## src/rtl/mmu_arbiter_if.sv

```systemverilog
// Requester and slave-side signal bundle for mmu_arbiter.
// slave: the arbiter's view; master: the environment's view (requesters plus memory slave).
interface mmu_arbiter_if;
  logic        M0_REQ,        M1_REQ;
  logic [31:0] M0_ADDR,       M1_ADDR;
  logic        M0_WRITE,      M1_WRITE;
  logic [2:0]  M0_SIZE,       M1_SIZE;
  logic [2:0]  M0_BURST,      M1_BURST;
  logic [31:0] M0_WRITE_DATA, M1_WRITE_DATA;
  logic        M0_GNT,        M1_GNT;
  logic        M0_WACK,       M1_WACK;
  logic        M0_RVALID,     M1_RVALID;
  logic [31:0] M0_READ_DATA,  M1_READ_DATA;
  logic        M0_DONE,       M1_DONE;
  logic        M0_ERR,        M1_ERR;

  logic        S_SELX;
  logic        S_WRITE;
  logic [31:0] S_ADDR;
  logic [31:0] S_WRITE_DATA;
  logic [2:0]  S_SIZE;
  logic [2:0]  S_BURST;
  logic [2:0]  S_TRANS;
  logic [31:0] S_READ_DATA;
  logic        S_READYOUT;
  logic        S_RESP;
  logic        S_TRANSFER_COMPLETE;

  modport slave (
    input  M0_REQ, M1_REQ, M0_ADDR, M1_ADDR, M0_WRITE, M1_WRITE,
           M0_SIZE, M1_SIZE, M0_BURST, M1_BURST, M0_WRITE_DATA, M1_WRITE_DATA,
           S_READ_DATA, S_READYOUT, S_RESP, S_TRANSFER_COMPLETE,
    output M0_GNT, M1_GNT, M0_WACK, M1_WACK, M0_RVALID, M1_RVALID,
           M0_READ_DATA, M1_READ_DATA, M0_DONE, M1_DONE, M0_ERR, M1_ERR,
           S_SELX, S_WRITE, S_ADDR, S_WRITE_DATA, S_SIZE, S_BURST, S_TRANS
  );

  modport master (
    output M0_REQ, M1_REQ, M0_ADDR, M1_ADDR, M0_WRITE, M1_WRITE,
           M0_SIZE, M1_SIZE, M0_BURST, M1_BURST, M0_WRITE_DATA, M1_WRITE_DATA,
           S_READ_DATA, S_READYOUT, S_RESP, S_TRANSFER_COMPLETE,
    input  M0_GNT, M1_GNT, M0_WACK, M1_WACK, M0_RVALID, M1_RVALID,
           M0_READ_DATA, M1_READ_DATA, M0_DONE, M1_DONE, M0_ERR, M1_ERR,
           S_SELX, S_WRITE, S_ADDR, S_WRITE_DATA, S_SIZE, S_BURST, S_TRANS
  );
endinterface

```

## src/rtl/mmu_arbiter.sv

```systemverilog
// Two-master arbiter and burst sequencer for the mmu_unit slave: grants one
// requester at a time and issues its NONSEQ/SEQ beats, then pulses DONE.
module mmu_arbiter #(
  parameter int unsigned FIXED_PRIORITY = 0
) (
  input  logic         CLK,
  input  logic         RSTN,
  mmu_arbiter_if.slave bus
);

  localparam int unsigned CNT_W = 5;

  localparam logic [1:0] ST_IDLE   = 2'd0;
  localparam logic [1:0] ST_NONSEQ = 2'd1;
  localparam logic [1:0] ST_SEQ    = 2'd2;
  localparam logic [1:0] ST_DRAIN  = 2'd3;

  localparam logic [2:0] TRANSFER_IDLE   = 3'd0;
  localparam logic [2:0] TRANSFER_NONSEQ = 3'd2;
  localparam logic [2:0] TRANSFER_SEQ    = 3'd3;

  logic [1:0]       state_q, state_d;
  logic             owner_q, owner_d;
  logic             last_grant_q, last_grant_d;
  logic [CNT_W-1:0] beat_cnt_q, beat_cnt_d;
  logic [CNT_W-1:0] beats_q, beats_d;
  logic [31:0]      addr_q, addr_d;
  logic             write_q, write_d;
  logic [2:0]       size_q, size_d;
  logic [2:0]       burst_q, burst_d;
  logic             selx_q, selx_d;
  logic [2:0]       trans_q, trans_d;
  logic [1:0]       gnt_q, gnt_d;
  logic [1:0]       wack_q, wack_d;
  logic [1:0]       rvalid_q, rvalid_d;
  logic [1:0]       done_q, done_d;
  logic [1:0]       err_q, err_d;

  logic [1:0]       req;
  logic [1:0]       owner_oh_d;
  logic             win;
  logic             issuing;
  logic             abort;

  function automatic logic [CNT_W-1:0] beats_of(input logic [2:0] burst);
    case (burst[2:1])
      2'd0:    return CNT_W'(1);
      2'd1:    return CNT_W'(4);
      2'd2:    return CNT_W'(8);
      default: return CNT_W'(16);
    endcase
  endfunction

  // Next state, latched descriptor and next-cycle output values.
  always_comb begin
    state_d      = state_q;
    owner_d      = owner_q;
    last_grant_d = last_grant_q;
    beat_cnt_d   = beat_cnt_q;
    beats_d      = beats_q;
    addr_d       = addr_q;
    write_d      = write_q;
    size_d       = size_q;
    burst_d      = burst_q;
    win          = 1'b0;
    req          = {bus.M1_REQ, bus.M0_REQ};
    issuing      = (state_q == ST_NONSEQ) || (state_q == ST_SEQ);
    abort        = issuing && bus.S_RESP;

    case (state_q)
      ST_IDLE: begin
        if (req != 2'b00) begin
          if (req == 2'b11) begin
            win = (FIXED_PRIORITY != 0) ? 1'b0 : ~last_grant_q;
          end else begin
            win = req[1];
          end
          owner_d = win;
          addr_d  = win ? bus.M1_ADDR  : bus.M0_ADDR;
          write_d = win ? bus.M1_WRITE : bus.M0_WRITE;
          size_d  = win ? bus.M1_SIZE  : bus.M0_SIZE;
          burst_d = win ? bus.M1_BURST : bus.M0_BURST;
          beats_d = beats_of(burst_d);
          state_d = ST_NONSEQ;
        end
      end
      ST_NONSEQ: begin
        beat_cnt_d = CNT_W'(1);
        state_d    = (abort || beats_q == CNT_W'(1)) ? ST_DRAIN : ST_SEQ;
      end
      ST_SEQ: begin
        beat_cnt_d = beat_cnt_q + CNT_W'(1);
        if (abort || beat_cnt_q == beats_q - CNT_W'(1)) begin
          state_d = ST_DRAIN;
        end
      end
      ST_DRAIN: begin
        last_grant_d = owner_q;
        state_d      = ST_IDLE;
      end
      default: state_d = ST_IDLE;
    endcase

    // Outputs are registered, so they are decoded from the next state.
    owner_oh_d = owner_d ? 2'b10 : 2'b01;
    selx_d     = (state_d == ST_NONSEQ) || (state_d == ST_SEQ);
    case (state_d)
      ST_NONSEQ: trans_d = TRANSFER_NONSEQ;
      ST_SEQ:    trans_d = TRANSFER_SEQ;
      default:   trans_d = TRANSFER_IDLE;
    endcase
    gnt_d    = (state_d != ST_IDLE) ? owner_oh_d : 2'b00;
    wack_d   = (selx_d && write_d) ? owner_oh_d : 2'b00;
    rvalid_d = (issuing && !write_q) ? (owner_q ? 2'b10 : 2'b01) : 2'b00;
    done_d   = (state_d == ST_DRAIN) ? owner_oh_d : 2'b00;
    err_d    = (state_d == ST_DRAIN && abort) ? owner_oh_d : 2'b00;
  end

  always_ff @(posedge CLK) begin
    if (RSTN) begin
      state_q      <= ST_IDLE;
      owner_q      <= 1'b0;
      last_grant_q <= 1'b1;
      beat_cnt_q   <= '0;
      beats_q      <= '0;
      addr_q       <= '0;
      write_q      <= 1'b0;
      size_q       <= '0;
      burst_q      <= '0;
      selx_q       <= 1'b0;
      trans_q      <= TRANSFER_IDLE;
      gnt_q        <= '0;
      wack_q       <= '0;
      rvalid_q     <= '0;
      done_q       <= '0;
      err_q        <= '0;
    end else begin
      state_q      <= state_d;
      owner_q      <= owner_d;
      last_grant_q <= last_grant_d;
      beat_cnt_q   <= beat_cnt_d;
      beats_q      <= beats_d;
      addr_q       <= addr_d;
      write_q      <= write_d;
      size_q       <= size_d;
      burst_q      <= burst_d;
      selx_q       <= selx_d;
      trans_q      <= trans_d;
      gnt_q        <= gnt_d;
      wack_q       <= wack_d;
      rvalid_q     <= rvalid_d;
      done_q       <= done_d;
      err_q        <= err_d;
    end
  end

  assign bus.S_SELX  = selx_q;
  assign bus.S_TRANS = trans_q;
  assign bus.S_ADDR  = addr_q;
  assign bus.S_WRITE = write_q;
  assign bus.S_SIZE  = size_q;
  assign bus.S_BURST = burst_q;

  // Write data and read data are steered through without a register stage.
  assign bus.S_WRITE_DATA = selx_q ? (owner_q ? bus.M1_WRITE_DATA : bus.M0_WRITE_DATA) : '0;
  assign bus.M0_READ_DATA = rvalid_q[0] ? bus.S_READ_DATA : '0;
  assign bus.M1_READ_DATA = rvalid_q[1] ? bus.S_READ_DATA : '0;

  assign bus.M0_GNT    = gnt_q[0];
  assign bus.M1_GNT    = gnt_q[1];
  assign bus.M0_WACK   = wack_q[0];
  assign bus.M1_WACK   = wack_q[1];
  assign bus.M0_RVALID = rvalid_q[0];
  assign bus.M1_RVALID = rvalid_q[1];
  assign bus.M0_DONE   = done_q[0];
  assign bus.M1_DONE   = done_q[1];
  assign bus.M0_ERR    = err_q[0];
  assign bus.M1_ERR    = err_q[1];

endmodule
```

## src/flat_wrapper.sv

```systemverilog
// flat-port wrapper written by rule: the top's interface ports become plain ports
module mmu_arbiter_flat 
#(
  parameter int unsigned FIXED_PRIORITY = 0
)
  (CLK, RSTN, bus_M0_REQ, bus_M1_REQ, bus_M0_ADDR, bus_M1_ADDR, bus_M0_WRITE, bus_M1_WRITE, bus_M0_SIZE, bus_M1_SIZE, bus_M0_BURST, bus_M1_BURST, bus_M0_WRITE_DATA, bus_M1_WRITE_DATA, bus_S_READ_DATA, bus_S_READYOUT, bus_S_RESP, bus_S_TRANSFER_COMPLETE, bus_M0_GNT, bus_M1_GNT, bus_M0_WACK, bus_M1_WACK, bus_M0_RVALID, bus_M1_RVALID, bus_M0_READ_DATA, bus_M1_READ_DATA, bus_M0_DONE, bus_M1_DONE, bus_M0_ERR, bus_M1_ERR, bus_S_SELX, bus_S_WRITE, bus_S_ADDR, bus_S_WRITE_DATA, bus_S_SIZE, bus_S_BURST, bus_S_TRANS);
  mmu_arbiter_if bus_i ();
  input  logic CLK;
  input  logic RSTN;
  input wire logic [$bits(bus_i.M0_REQ)-1:0] bus_M0_REQ;
  input wire logic [$bits(bus_i.M1_REQ)-1:0] bus_M1_REQ;
  input wire logic [$bits(bus_i.M0_ADDR)-1:0] bus_M0_ADDR;
  input wire logic [$bits(bus_i.M1_ADDR)-1:0] bus_M1_ADDR;
  input wire logic [$bits(bus_i.M0_WRITE)-1:0] bus_M0_WRITE;
  input wire logic [$bits(bus_i.M1_WRITE)-1:0] bus_M1_WRITE;
  input wire logic [$bits(bus_i.M0_SIZE)-1:0] bus_M0_SIZE;
  input wire logic [$bits(bus_i.M1_SIZE)-1:0] bus_M1_SIZE;
  input wire logic [$bits(bus_i.M0_BURST)-1:0] bus_M0_BURST;
  input wire logic [$bits(bus_i.M1_BURST)-1:0] bus_M1_BURST;
  input wire logic [$bits(bus_i.M0_WRITE_DATA)-1:0] bus_M0_WRITE_DATA;
  input wire logic [$bits(bus_i.M1_WRITE_DATA)-1:0] bus_M1_WRITE_DATA;
  input wire logic [$bits(bus_i.S_READ_DATA)-1:0] bus_S_READ_DATA;
  input wire logic [$bits(bus_i.S_READYOUT)-1:0] bus_S_READYOUT;
  input wire logic [$bits(bus_i.S_RESP)-1:0] bus_S_RESP;
  input wire logic [$bits(bus_i.S_TRANSFER_COMPLETE)-1:0] bus_S_TRANSFER_COMPLETE;
  output wire logic [$bits(bus_i.M0_GNT)-1:0] bus_M0_GNT;
  output wire logic [$bits(bus_i.M1_GNT)-1:0] bus_M1_GNT;
  output wire logic [$bits(bus_i.M0_WACK)-1:0] bus_M0_WACK;
  output wire logic [$bits(bus_i.M1_WACK)-1:0] bus_M1_WACK;
  output wire logic [$bits(bus_i.M0_RVALID)-1:0] bus_M0_RVALID;
  output wire logic [$bits(bus_i.M1_RVALID)-1:0] bus_M1_RVALID;
  output wire logic [$bits(bus_i.M0_READ_DATA)-1:0] bus_M0_READ_DATA;
  output wire logic [$bits(bus_i.M1_READ_DATA)-1:0] bus_M1_READ_DATA;
  output wire logic [$bits(bus_i.M0_DONE)-1:0] bus_M0_DONE;
  output wire logic [$bits(bus_i.M1_DONE)-1:0] bus_M1_DONE;
  output wire logic [$bits(bus_i.M0_ERR)-1:0] bus_M0_ERR;
  output wire logic [$bits(bus_i.M1_ERR)-1:0] bus_M1_ERR;
  output wire logic [$bits(bus_i.S_SELX)-1:0] bus_S_SELX;
  output wire logic [$bits(bus_i.S_WRITE)-1:0] bus_S_WRITE;
  output wire logic [$bits(bus_i.S_ADDR)-1:0] bus_S_ADDR;
  output wire logic [$bits(bus_i.S_WRITE_DATA)-1:0] bus_S_WRITE_DATA;
  output wire logic [$bits(bus_i.S_SIZE)-1:0] bus_S_SIZE;
  output wire logic [$bits(bus_i.S_BURST)-1:0] bus_S_BURST;
  output wire logic [$bits(bus_i.S_TRANS)-1:0] bus_S_TRANS;
  assign bus_i.M0_REQ = bus_M0_REQ;
  assign bus_i.M1_REQ = bus_M1_REQ;
  assign bus_i.M0_ADDR = bus_M0_ADDR;
  assign bus_i.M1_ADDR = bus_M1_ADDR;
  assign bus_i.M0_WRITE = bus_M0_WRITE;
  assign bus_i.M1_WRITE = bus_M1_WRITE;
  assign bus_i.M0_SIZE = bus_M0_SIZE;
  assign bus_i.M1_SIZE = bus_M1_SIZE;
  assign bus_i.M0_BURST = bus_M0_BURST;
  assign bus_i.M1_BURST = bus_M1_BURST;
  assign bus_i.M0_WRITE_DATA = bus_M0_WRITE_DATA;
  assign bus_i.M1_WRITE_DATA = bus_M1_WRITE_DATA;
  assign bus_i.S_READ_DATA = bus_S_READ_DATA;
  assign bus_i.S_READYOUT = bus_S_READYOUT;
  assign bus_i.S_RESP = bus_S_RESP;
  assign bus_i.S_TRANSFER_COMPLETE = bus_S_TRANSFER_COMPLETE;
  assign bus_M0_GNT = bus_i.M0_GNT;
  assign bus_M1_GNT = bus_i.M1_GNT;
  assign bus_M0_WACK = bus_i.M0_WACK;
  assign bus_M1_WACK = bus_i.M1_WACK;
  assign bus_M0_RVALID = bus_i.M0_RVALID;
  assign bus_M1_RVALID = bus_i.M1_RVALID;
  assign bus_M0_READ_DATA = bus_i.M0_READ_DATA;
  assign bus_M1_READ_DATA = bus_i.M1_READ_DATA;
  assign bus_M0_DONE = bus_i.M0_DONE;
  assign bus_M1_DONE = bus_i.M1_DONE;
  assign bus_M0_ERR = bus_i.M0_ERR;
  assign bus_M1_ERR = bus_i.M1_ERR;
  assign bus_S_SELX = bus_i.S_SELX;
  assign bus_S_WRITE = bus_i.S_WRITE;
  assign bus_S_ADDR = bus_i.S_ADDR;
  assign bus_S_WRITE_DATA = bus_i.S_WRITE_DATA;
  assign bus_S_SIZE = bus_i.S_SIZE;
  assign bus_S_BURST = bus_i.S_BURST;
  assign bus_S_TRANS = bus_i.S_TRANS;
  mmu_arbiter #(.FIXED_PRIORITY(FIXED_PRIORITY)) u_core (.CLK(CLK), .RSTN(RSTN), .bus(bus_i));
endmodule
```

## config.mk

```make
export PLATFORM = ihp-sg13g2
export DESIGN_NAME = mmu_arbiter_flat
export DESIGN_NICKNAME = d
export VERILOG_FILES = /design/src/rtl/mmu_arbiter_if.sv /design/src/rtl/mmu_arbiter.sv /design/src/flat_wrapper.sv
export SDC_FILE = /design/constraint.sdc
export NUM_CORES = 1
export LEC_CHECK = 0
export ABC_AREA = 0
export BUFFER_PORTS_ARGS = -buffer_cell sg13g2_buf_1
export CAP_MARGIN = 20
export CORE_MARGIN = 20
export CORE_UTILIZATION = 48
export CTS_CLUSTER_DIAMETER = 100
export CTS_CLUSTER_SIZE = 8
export DETAILED_ROUTE_END_ITERATION = 8
export PLACE_DENSITY = 0.89
export SLEW_MARGIN = 20
export SYNTH_ARGS = -nofsm -noshare
export SYNTH_HDL_FRONTEND = slang
export SYNTH_SLANG_ARGS = --single-unit
```

## constraint.sdc

```tcl
create_clock -name CLK -period 2 [get_ports CLK]
set_input_delay 0.4 -clock CLK [delete_from_list [all_inputs] [get_ports CLK]]
set_output_delay 0.4 -clock CLK [all_outputs]
set_load 0.02 [all_outputs]
```

==> results of run 1 <==
[cell usage in the layout, fill, tap and decap left out, types with 4 or more instances in the layout]
master,synthesis,final
o21ai_1,11,11
nor2_1,88,88
and2_1,101,101
inv_1,9,24
dfrbpq_1,65,65
a21o_1,5,5
nand2_1,18,18
nor2_2,4,4
buf_8,4,16
tiehi,1,65
mux2_1,71,71
a21oi_1,17,17
nor3_1,42,42
nand3_1,6,6
nor2b_1,7,7
buf_1,26,369
[power breakdown]
part           switching, uW  internal [uW]
clock                    387            624
sequential              62.3           1960
combinational            567            375
total                   1020           2960
[worst paths after layout]
check	start	to	slack, ns
setup / recovery	u_core.owner_q$_SDFF_PP0_	bus_S_WRITE_DATA[3]	0.35
hold / removal	RSTN	u_core.bus.S_WRITE$_SDFF_PP0_	0.29
setup reg to reg	u_core.last_grant_q$_SDFFE_PP1P_	u_core.bus.S_ADDR[2]$_SDFFE_PP0P_	0.64
hold reg to reg	u_core.bus.S_BURST[1]$_SDFFE_PP0P_	u_core.bus.S_BURST[1]$_SDFFE_PP0P_	0.31
[layer usage]
metal / track usage / up-vias / part of all wire
Metal1: - / 2495 / -
Metal2: 0.2589 / 2018 / 0.46
Metal3: 0.1956 / 117 / 0.51
Metal4: 0.0009674 / 4 / 0.027
Metal5: 0.001132 / - / 0.0029
[layout make-up]
class                      count  area, um^2
clock inverter                15       81.65
clock buffer                  17       391.9
sequential                    65        3184
multi-input combinational    390        4068
fill                         756        4311
inverter                       9       48.99
tie                           66       479.0
timing repair buffer         372        2705
[critical path, delay by kind of cell, from the launching register on]
family / cells / cell delay (ns)
and+or+nand+nor: 1 / 0.08
buffers and inverters: 2 / 0.36
muxes: 1 / 0.22
DFF: 1 / 0.26
[state kept, by name, indices dropped and copies added (netlist names)]
register,cells
u_core.gnt_q,2
u_core.wack_q,2
u_core.bus.S_SIZE,3
u_core.bus.S_ADDR,32
u_core.bus.S_WRITE,1
u_core.bus.S_BURST,3
u_core.bus.S_SELX,1
u_core.beat_cnt_q,5
u_core.state_q,2
u_core.err_q,2
u_core.last_grant_q,1
u_core.owner_q,1
u_core.rvalid_q,2
u_core.beats_q,4
u_core.done_q,2
u_core.bus.S_TRANS,2
[cells by family after synthesis]
kind of cell	after synthesis	share of synthesized area
other cells	2	0.001880
xor+xnor	2	0.003760
mux	71	0.1669
buf+inv	50	0.05876
simple gates	278	0.3053
flops	65	0.4125
compound gates	39	0.05098
[through the flow]
stage / setup WS (ns) / power [uW] / area (um^2) / hold slack, ns / instances
after floorplan: 0.8111 / 2644 / 8185 / 0.2959 / 571
after global placement: 0.4139 / 2941 / 10490 / 0.2779 / 902
after detailed placement: 0.3844 / 2962 / 10490 / 0.2993 / 902
after CTS: 0.3168 / 3987 / 10960 / 0.2754 / 934
after global routing: 0.2320 / 4134 / 10960 / 0.2927 / 934
final: 0.3482 / 3975 / 10960 / 0.2933 / 934
==> results.toml, run 1 <==
[timing]
finalClockSkew_ns = 0.005174
hold_viol = 0
final_max_slew_viol_count = 0
slew_headroom = 0.8946
drv_fanout = 1
layout_worst_path_cycle_share = 0.8259
rsz0062_at_grt = "false"
max_freq_mhz = 605.4
worst_pin_slew_ns = 0.2643
finalSetupViolations = 0
setup_tns_ns = 0
period_needed_ns = 1.652

[worst_setup_path]
slowest_stage = "dfrbpq_1"
r2r_cells = 7
critPathCaptureType = "output pin"
cp_common_cell = "buf_1"
cp_data_arrival_time_ns = 1.25
max_stage_delay_ns = 0.26
crit_fanout = 8
crit_type = "reg -> out"
crit_required_ns = 1.60
worstSetupStartpointType = "register"
path_cells = "buf_1 > mux2_1 > and2_1 > buf_1"

[yosys]
yosys-top-cells-count = "101 x and2_1, 88 x nor2_1, 71 x mux2_1, 65 x dfrbpq_1, 42 x nor3_1"
netlist_instances = 507
synth_area_leaders = "dfrbpq_1 41%, mux2_1 17%, and2_1 12%"
yosysSeqAreaShare = 0.4125
synth-main-ff-cell = "dfrbpq_1"
synth_largest_area_cell = "dfrbpq_1"
yosysMostFrequentCell = "and2_1"
ys_ff_latch = 65
synth_area_per_cell_um2 = 15.23
syn-cell-area_mm2 = 0.007720
ys_warn_count = 1
synthDistinctLibCells = 31
synth_top_area_frac = 0.4125

[layout]
drive_gt1_frac = 0.02784
nNetsFinal = 1102
area_growth_pct = 41.95
fin_util = 0.7177
diodes = 0

[detailed_routing]
metal3_length_mm = 12.35
antenna_left = 0
vias_per_cell = 4.961
routed_wl_mm = 24.20
vias = 4634
wl_per_cell_um = 25.91
first_iter_violations = 207
metal2Wirelength_mm = 11.13
dr.pass1.iters = 4
wl_metal4_um = 645
drc = 0

[cts]
h-tree-depth = 4
cts_tree = "done"
cts-root-buf = "buf_4"
clk_latency_ns = 0.33
hold_buffers = 0
clk_pin_slew_ns = 0.03
cts_buffers = 17
cts_buffer_depth = 2
clock_sinks = 65
postCtsResizedCells = 0
cts_setup_buffers = 0

[global_route]
antenna_found_initial = 0
grt_max_degree = 17
grt_pass1_wl_mm = 34.31
grt_pass1_vias = 4576
grtUsageTotal = 0.1126
grt-ovfl-total = 0

[power]
peakVddDrop_mv = 7.009
cellPowerDensity_mw_per_mm2 = 362.7
leakagePower_uw = 0.3267

[floorplan]
start_util = 0.5056
fp.dieH_um = 166.8
io_pins = 330
fp-row-count = 32
die_area_mm2 = 0.02783
core_area_mm2 = 0.01527
nWellTaps = 0
fp.dieW_um = 166.8

[outcome]
violations = "max-fanout violations"
status = "finished with violations"

[placement]
dp_hpwl_mm = 20.58
port-buffer-count = 326
gp_congestion = 0.7639

[hold_path]
hp-class = "in -> reg"
whs_path_depth = 2

[run]
max-cap-violations = 0
No activity file was read; power rests on OpenSTA's default activity.
==> run 2: changes to the inputs <==
CORE_UTILIZATION = 44   (was 48)
PLACE_DENSITY = 0.82   (was 0.89)
clock period = 1.7 ns   (was 2 ns; I/O delays follow)
==> run 2 against run 1 <==
  * The flow still finishes with violations (max-fanout violations)
  * Count of clock-buffer cells in the layout is the same
  * Global-route usage shrank 1.7 points
  * Non-clock buffer count grew 4
  * Combinational power grew 17%
  * Hold slack lost 0.044 ns
  * First-iteration DRC count grew 6.3%
  * Die area grew 6.9%
  * Critical path type unchanged
  * Largest cell class unchanged
==> results.toml, run 2 (same netlist as run 1, synthesis figures left out) <==
[run]
max-cap-violations = 0

[timing]
finalSetupViolations = 0
slew_headroom = 0.8824
hold_viol = 0
rsz0062_at_grt = "false"
final_max_slew_viol_count = 0
layout_setup_ws_ns = 0.1838
layout_worst_path_cycle_share = 0.8919
max_freq_mhz = 659.5
period_needed_ns = 1.516
finalClockSkew_ns = 0.002635
worst_pin_slew_ns = 0.2948
setup_tns_ns = 0
drv_fanout = 1

[cts]
cts_tree = "done"
cts_buffer_depth = 2
clk_latency_ns = 0.33
cts_buffers = 17
h-tree-depth = 4
cts_setup_buffers = 0
postCtsResizedCells = 0
hold_buffers = 0
clk_pin_slew_ns = 0.03
cts-root-buf = "buf_4"
clock_sinks = 65

[floorplan]
fp.dieH_um = 172.5
nWellTaps = 0
fp-row-count = 34
fp.dieW_um = 172.5
start_util = 0.4551
io_pins = 330
die_area_mm2 = 0.02974
core_area_mm2 = 0.01696

[outcome]
status = "finished with violations"
violations = "max-fanout violations"

[detailed_routing]
vias = 4569
metal3_length_mm = 12.38
wl_metal4_um = 550
antenna_left = 0
vias_per_cell = 4.871
dr.pass1.iters = 4
drc = 0
first_iter_violations = 220
wl_per_cell_um = 24.64
routed_wl_mm = 23.12
metal2Wirelength_mm = 10.10

[placement]
gp_congestion = 0.6227
port-buffer-count = 326
post-place-ws_ns = 0.2171
dp_hpwl_mm = 20.51

[power]
cellPowerDensity_mw_per_mm2 = 423.5
peakVddDrop_mv = 8.046
leakagePower_uw = 0.4274

[global_route]
grt_pass1_vias = 4428
grtUsageTotal = 0.09604
grt_max_degree = 17
antenna_found_initial = 0
grt_pass1_wl_mm = 31.23
grt-ovfl-total = 0

[layout]
largest_reg_flops = 32
final_common_cell = "buf_1"
final_cell_mix = "373 x buf_1, 101 x and2_1, 88 x nor2_1, 71 x mux2_1"
nNetsFinal = 1106
area_growth_pct = 42.51
drive_gt1_frac = 0.02772
diodes = 0

[worst_setup_path]
critPathCaptureType = "output pin"
crit_fanout = 8
crit_type = "reg -> out"
cp_data_arrival_time_ns = 1.18
worstSetupStartpointType = "register"
crit_required_ns = 1.36

[hold_path]
hp-class = "in -> reg"
==> run 2: changes by cell type in the layout (fill, tap and decap cells not counted), sizes merged <==
cell  before  now
buf      389  393
==> run 2: metrics by stage <==
stage / hold slack (ns) / power (uW) / cell area [um^2] / util / cells
4_1_cts: 0.2225 / 4682 / 11000 / 0.6486 / 938
6_report: 0.2493 / 4660 / 11000 / 0.6486 / 938
3_3_place_gp: 0.2796 / 3473 / 10530 / 0.6206 / 906
5_1_grt: 0.2256 / 4862 / 11000 / 0.6486 / 938
2_1_floorplan: 0.2959 / 3111 / 8185 / - / 571
3_5_place_dp: 0.2831 / 3492 / 10530 / 0.6206 / 906
==> run 2: final timing paths <==
check / start / end / slack [ns] / depth (start not counted)
setup reg to reg: u_core.last_grant_q$_SDFFE_PP1P_ / u_core.bus.S_ADDR[7]$_SDFFE_PP0P_ / 0.41 / 7
setup / recovery: u_core.owner_q$_SDFF_PP0_ / bus_S_WRITE_DATA[10] / 0.18 / 4
hold reg to reg: u_core.bus.S_BURST[1]$_SDFFE_PP0P_ / u_core.bus.S_BURST[1]$_SDFFE_PP0P_ / 0.29 / 2
hold / removal: bus_S_RESP / u_core.err_q[1]$_SDFF_PP0_ / 0.25 / 3
==> run 2: area by class of cell <==
class                   count  area, um^2
fillers                   906        5962
multi-input cells         390        4068
flip-flops and latches     65        3184
repair buffers            376        2749
tie cells                  66       479.0
clock buffers              17       391.9
clock inverters            15       81.65
inverters                   9       48.99
==> run 2: worst max-delay path, cell delays in order (launching register included) <==
cell and delay, ns:
dfrbpq_1 0.23, buf_1 0.22, mux2_1 0.21, and2_1 0.08, buf_1 0.11
==> run 2: per-layer routing <==
metal / vias up / global-route usage / part of all wire
Metal5: - / 0.0009705 / 0.0033
Metal1: 2499 / - / -
Metal4: 4 / 0.0006196 / 0.024
Metal3: 95 / 0.1751 / 0.54
Metal2: 1971 / 0.2103 / 0.44
==> run 2: power by group <==
group          switching (uW)  internal [uW]
clock                     447            734
combinational             656            446
sequential               71.8           2310
total                    1170           3490
==> run 3: changes to the inputs <==
CORE_UTILIZATION = 45   (was 44)
CTS_BUF_LIST = sg13g2_buf_4   (was not set)
PLACE_DENSITY = 0.84   (was 0.82)
==> run 3 against run 2 <==
  * The flow still finishes with violations (max-fanout violations)
  * Sequential power is essentially flat
  * Utilization increased by 1.7 points
  * Register-to-register slack barely moved
  * Clock skew is 0.0049 ns higher
  * Cell area is 1.5% lower
  * Count of clock-buffer cells in the layout stayed put
  * Flip-flop and latch count unchanged
  * Sequential share of layout area is 0.44 points higher
  * First-iteration DRC count down 4.1%
  * Critical endpoint is now bus_S_WRITE_DATA[25]
  * Largest cell class unchanged
  * Highest routed layer unchanged
==> results.toml, run 3 (same netlist as run 1, synthesis figures left out) <==
[outcome]
status = "finished with violations"
violations = "max-fanout violations"

[worst_setup_path]
r2r-start = "u_core.last_grant_q$_SDFFE_PP1P_"
r2r-end = "u_core.bus.S_ADDR[2]$_SDFFE_PP0P_"
worstSetupStartpointType = "register"
crit_fanout = 8
crit_type = "reg -> out"
critPathCaptureType = "output pin"
crit_required_ns = 1.36
cp_data_arrival_time_ns = 1.16
rrSetupSlack_ns = 0.41
r2r_cells = 7

[layout]
nFillCells = 854
area_growth_pct = 40.38
drive_gt1_frac = 0.02882
nNetsFinal = 1105
final_common_cell = "buf_1"
seq_area_mm2 = 0.003184
stdcell_count = 937
final_cell_mix = "371 x buf_1, 101 x and2_1, 88 x nor2_1, 71 x mux2_1"
multi_input_area_mm2 = 0.004068
largest_reg_flops = 32
fin_util = 0.6654
diodes = 0

[timing]
max_freq_mhz = 665.2
slew_headroom = 0.9099
period_needed_ns = 1.503
hold_viol = 0
drv_fanout = 1
worst_pin_slew_ns = 0.2259
layout_worst_path_cycle_share = 0.8843
rsz0062_at_grt = "false"
final_max_slew_viol_count = 0
setup_tns_ns = 0
finalClockSkew_ns = 0.007559
layout_setup_ws_ns = 0.1967
finalSetupViolations = 0

[cts]
cts_buffers = 17
cts_buffer_depth = 2
clk_pin_slew_ns = 0.04
h-tree-depth = 4
postCtsResizedCells = 0
clock_sinks = 65
cts_tree = "done"
hold_buffers = 0
cts-root-buf = "buf_4"
cts_setup_buffers = 0
clk_latency_ns = 0.28

[global_route]
antenna_found_initial = 0
grtUsageTotal = 0.1033
grt_max_degree = 17
grt_pass1_vias = 4562
grt-ovfl-total = 0
grt_pass1_wl_mm = 33.21

[floorplan]
fp-row-count = 33
nWellTaps = 0
fp.dieH_um = 171.0
io_pins = 330
start_util = 0.4740
core_area_mm2 = 0.01629
fp.dieW_um = 171.0
die_area_mm2 = 0.02923

[detailed_routing]
dr.pass1.iters = 4
metal2Wirelength_mm = 10.30
wl_metal4_um = 442
first_iter_violations = 211
vias = 4593
vias_per_cell = 4.902
antenna_left = 0
metal3_length_mm = 12.78
routed_wl_mm = 23.75
drc = 0
wl_per_cell_um = 25.35

[hold_path]
hp-class = "reg -> reg"
min_to = "u_core.bus.S_BURST[1]$_SDFFE_PP0P_"
min_from = "u_core.bus.S_BURST[1]$_SDFFE_PP0P_"
whs_path_depth = 2

[placement]
dp_hpwl_mm = 20.90
post-place-ws_ns = 0.1624
port-buffer-count = 326
gp_congestion = 0.6611
place_inst = 905

[run]
max-cap-violations = 0

[power]
leakagePower_uw = 0.3938
cellPowerDensity_mw_per_mm2 = 391.7
peakVddDrop_mv = 5.835
[run 3: changes by cell type in the layout (fill, tap and decap cells not counted)]
cell,delta
buf_1,-2
buf_8,-17
buf_2,+2
buf_4,+16
[run 3: per-layer routing]
layer	track usage	vias to the layer above	part of all wire
Metal1	-	2497	-
Metal2	0.2193	1990	0.43
Metal3	0.1903	90	0.54
Metal4	0.002512	16	0.019
Metal5	0.002940	-	0.0098
[run 3: final cells by class]
class,instances,share of cell area
flip-flops and latches,65,0.2938
tie cells,66,0.04420
inverters,9,0.004520
clock buffers,17,0.02277
multi-input cells,390,0.3754
repair buffers,375,0.2518
clock inverters,15,0.007534
[run 3: worst max path at each step]
| stage | startpoint | depth (start not counted) | end |
|---|---|---|---|
| 2_1_floorplan | u_core.owner_q$_SDFF_PP0_ | 4 | bus_S_WRITE_DATA[24] |
| 3_3_place_gp | bus_M1_REQ | 8 | u_core.bus.S_ADDR[0]$_SDFFE_PP0P_ |
| 3_5_place_dp | bus_M0_REQ | 8 | u_core.bus.S_ADDR[2]$_SDFFE_PP0P_ |
| 4_1_cts | u_core.owner_q$_SDFF_PP0_ | 4 | bus_S_WRITE_DATA[25] |
| 5_1_grt | u_core.rvalid_q[1]$_SDFF_PP0_ | 4 | bus_M1_READ_DATA[26] |
| 6_report | u_core.owner_q$_SDFF_PP0_ | 4 | bus_S_WRITE_DATA[25] |
[run 3: power by group]
| part | internal [uW] | switching [uW] | total, uW |
|---|---|---|---|
| sequential | 2300 | 70.7 | 2370 |
| combinational | 445 | 660 | 1100 |
| clock | 390 | 379 | 769 |
[run 3: metrics by stage]
step / power (uW) / hold slack [ns] / cell area (um^2)
floorplan: 3111 / 0.2959 / 8185
global placement: 3473 / 0.2777 / 10510
detailed placement: 3496 / 0.2790 / 10510
CTS: 4271 / 0.2915 / 10840
global route: 4449 / 0.2969 / 10840
finish: 4245 / 0.2923 / 10840
[run 3: critical path, cell delays in order (launching register included)]
cell and delay, ns:
dfrbpq_1 0.24, buf_1 0.23, mux2_1 0.21, and2_1 0.08
buf_1 0.12
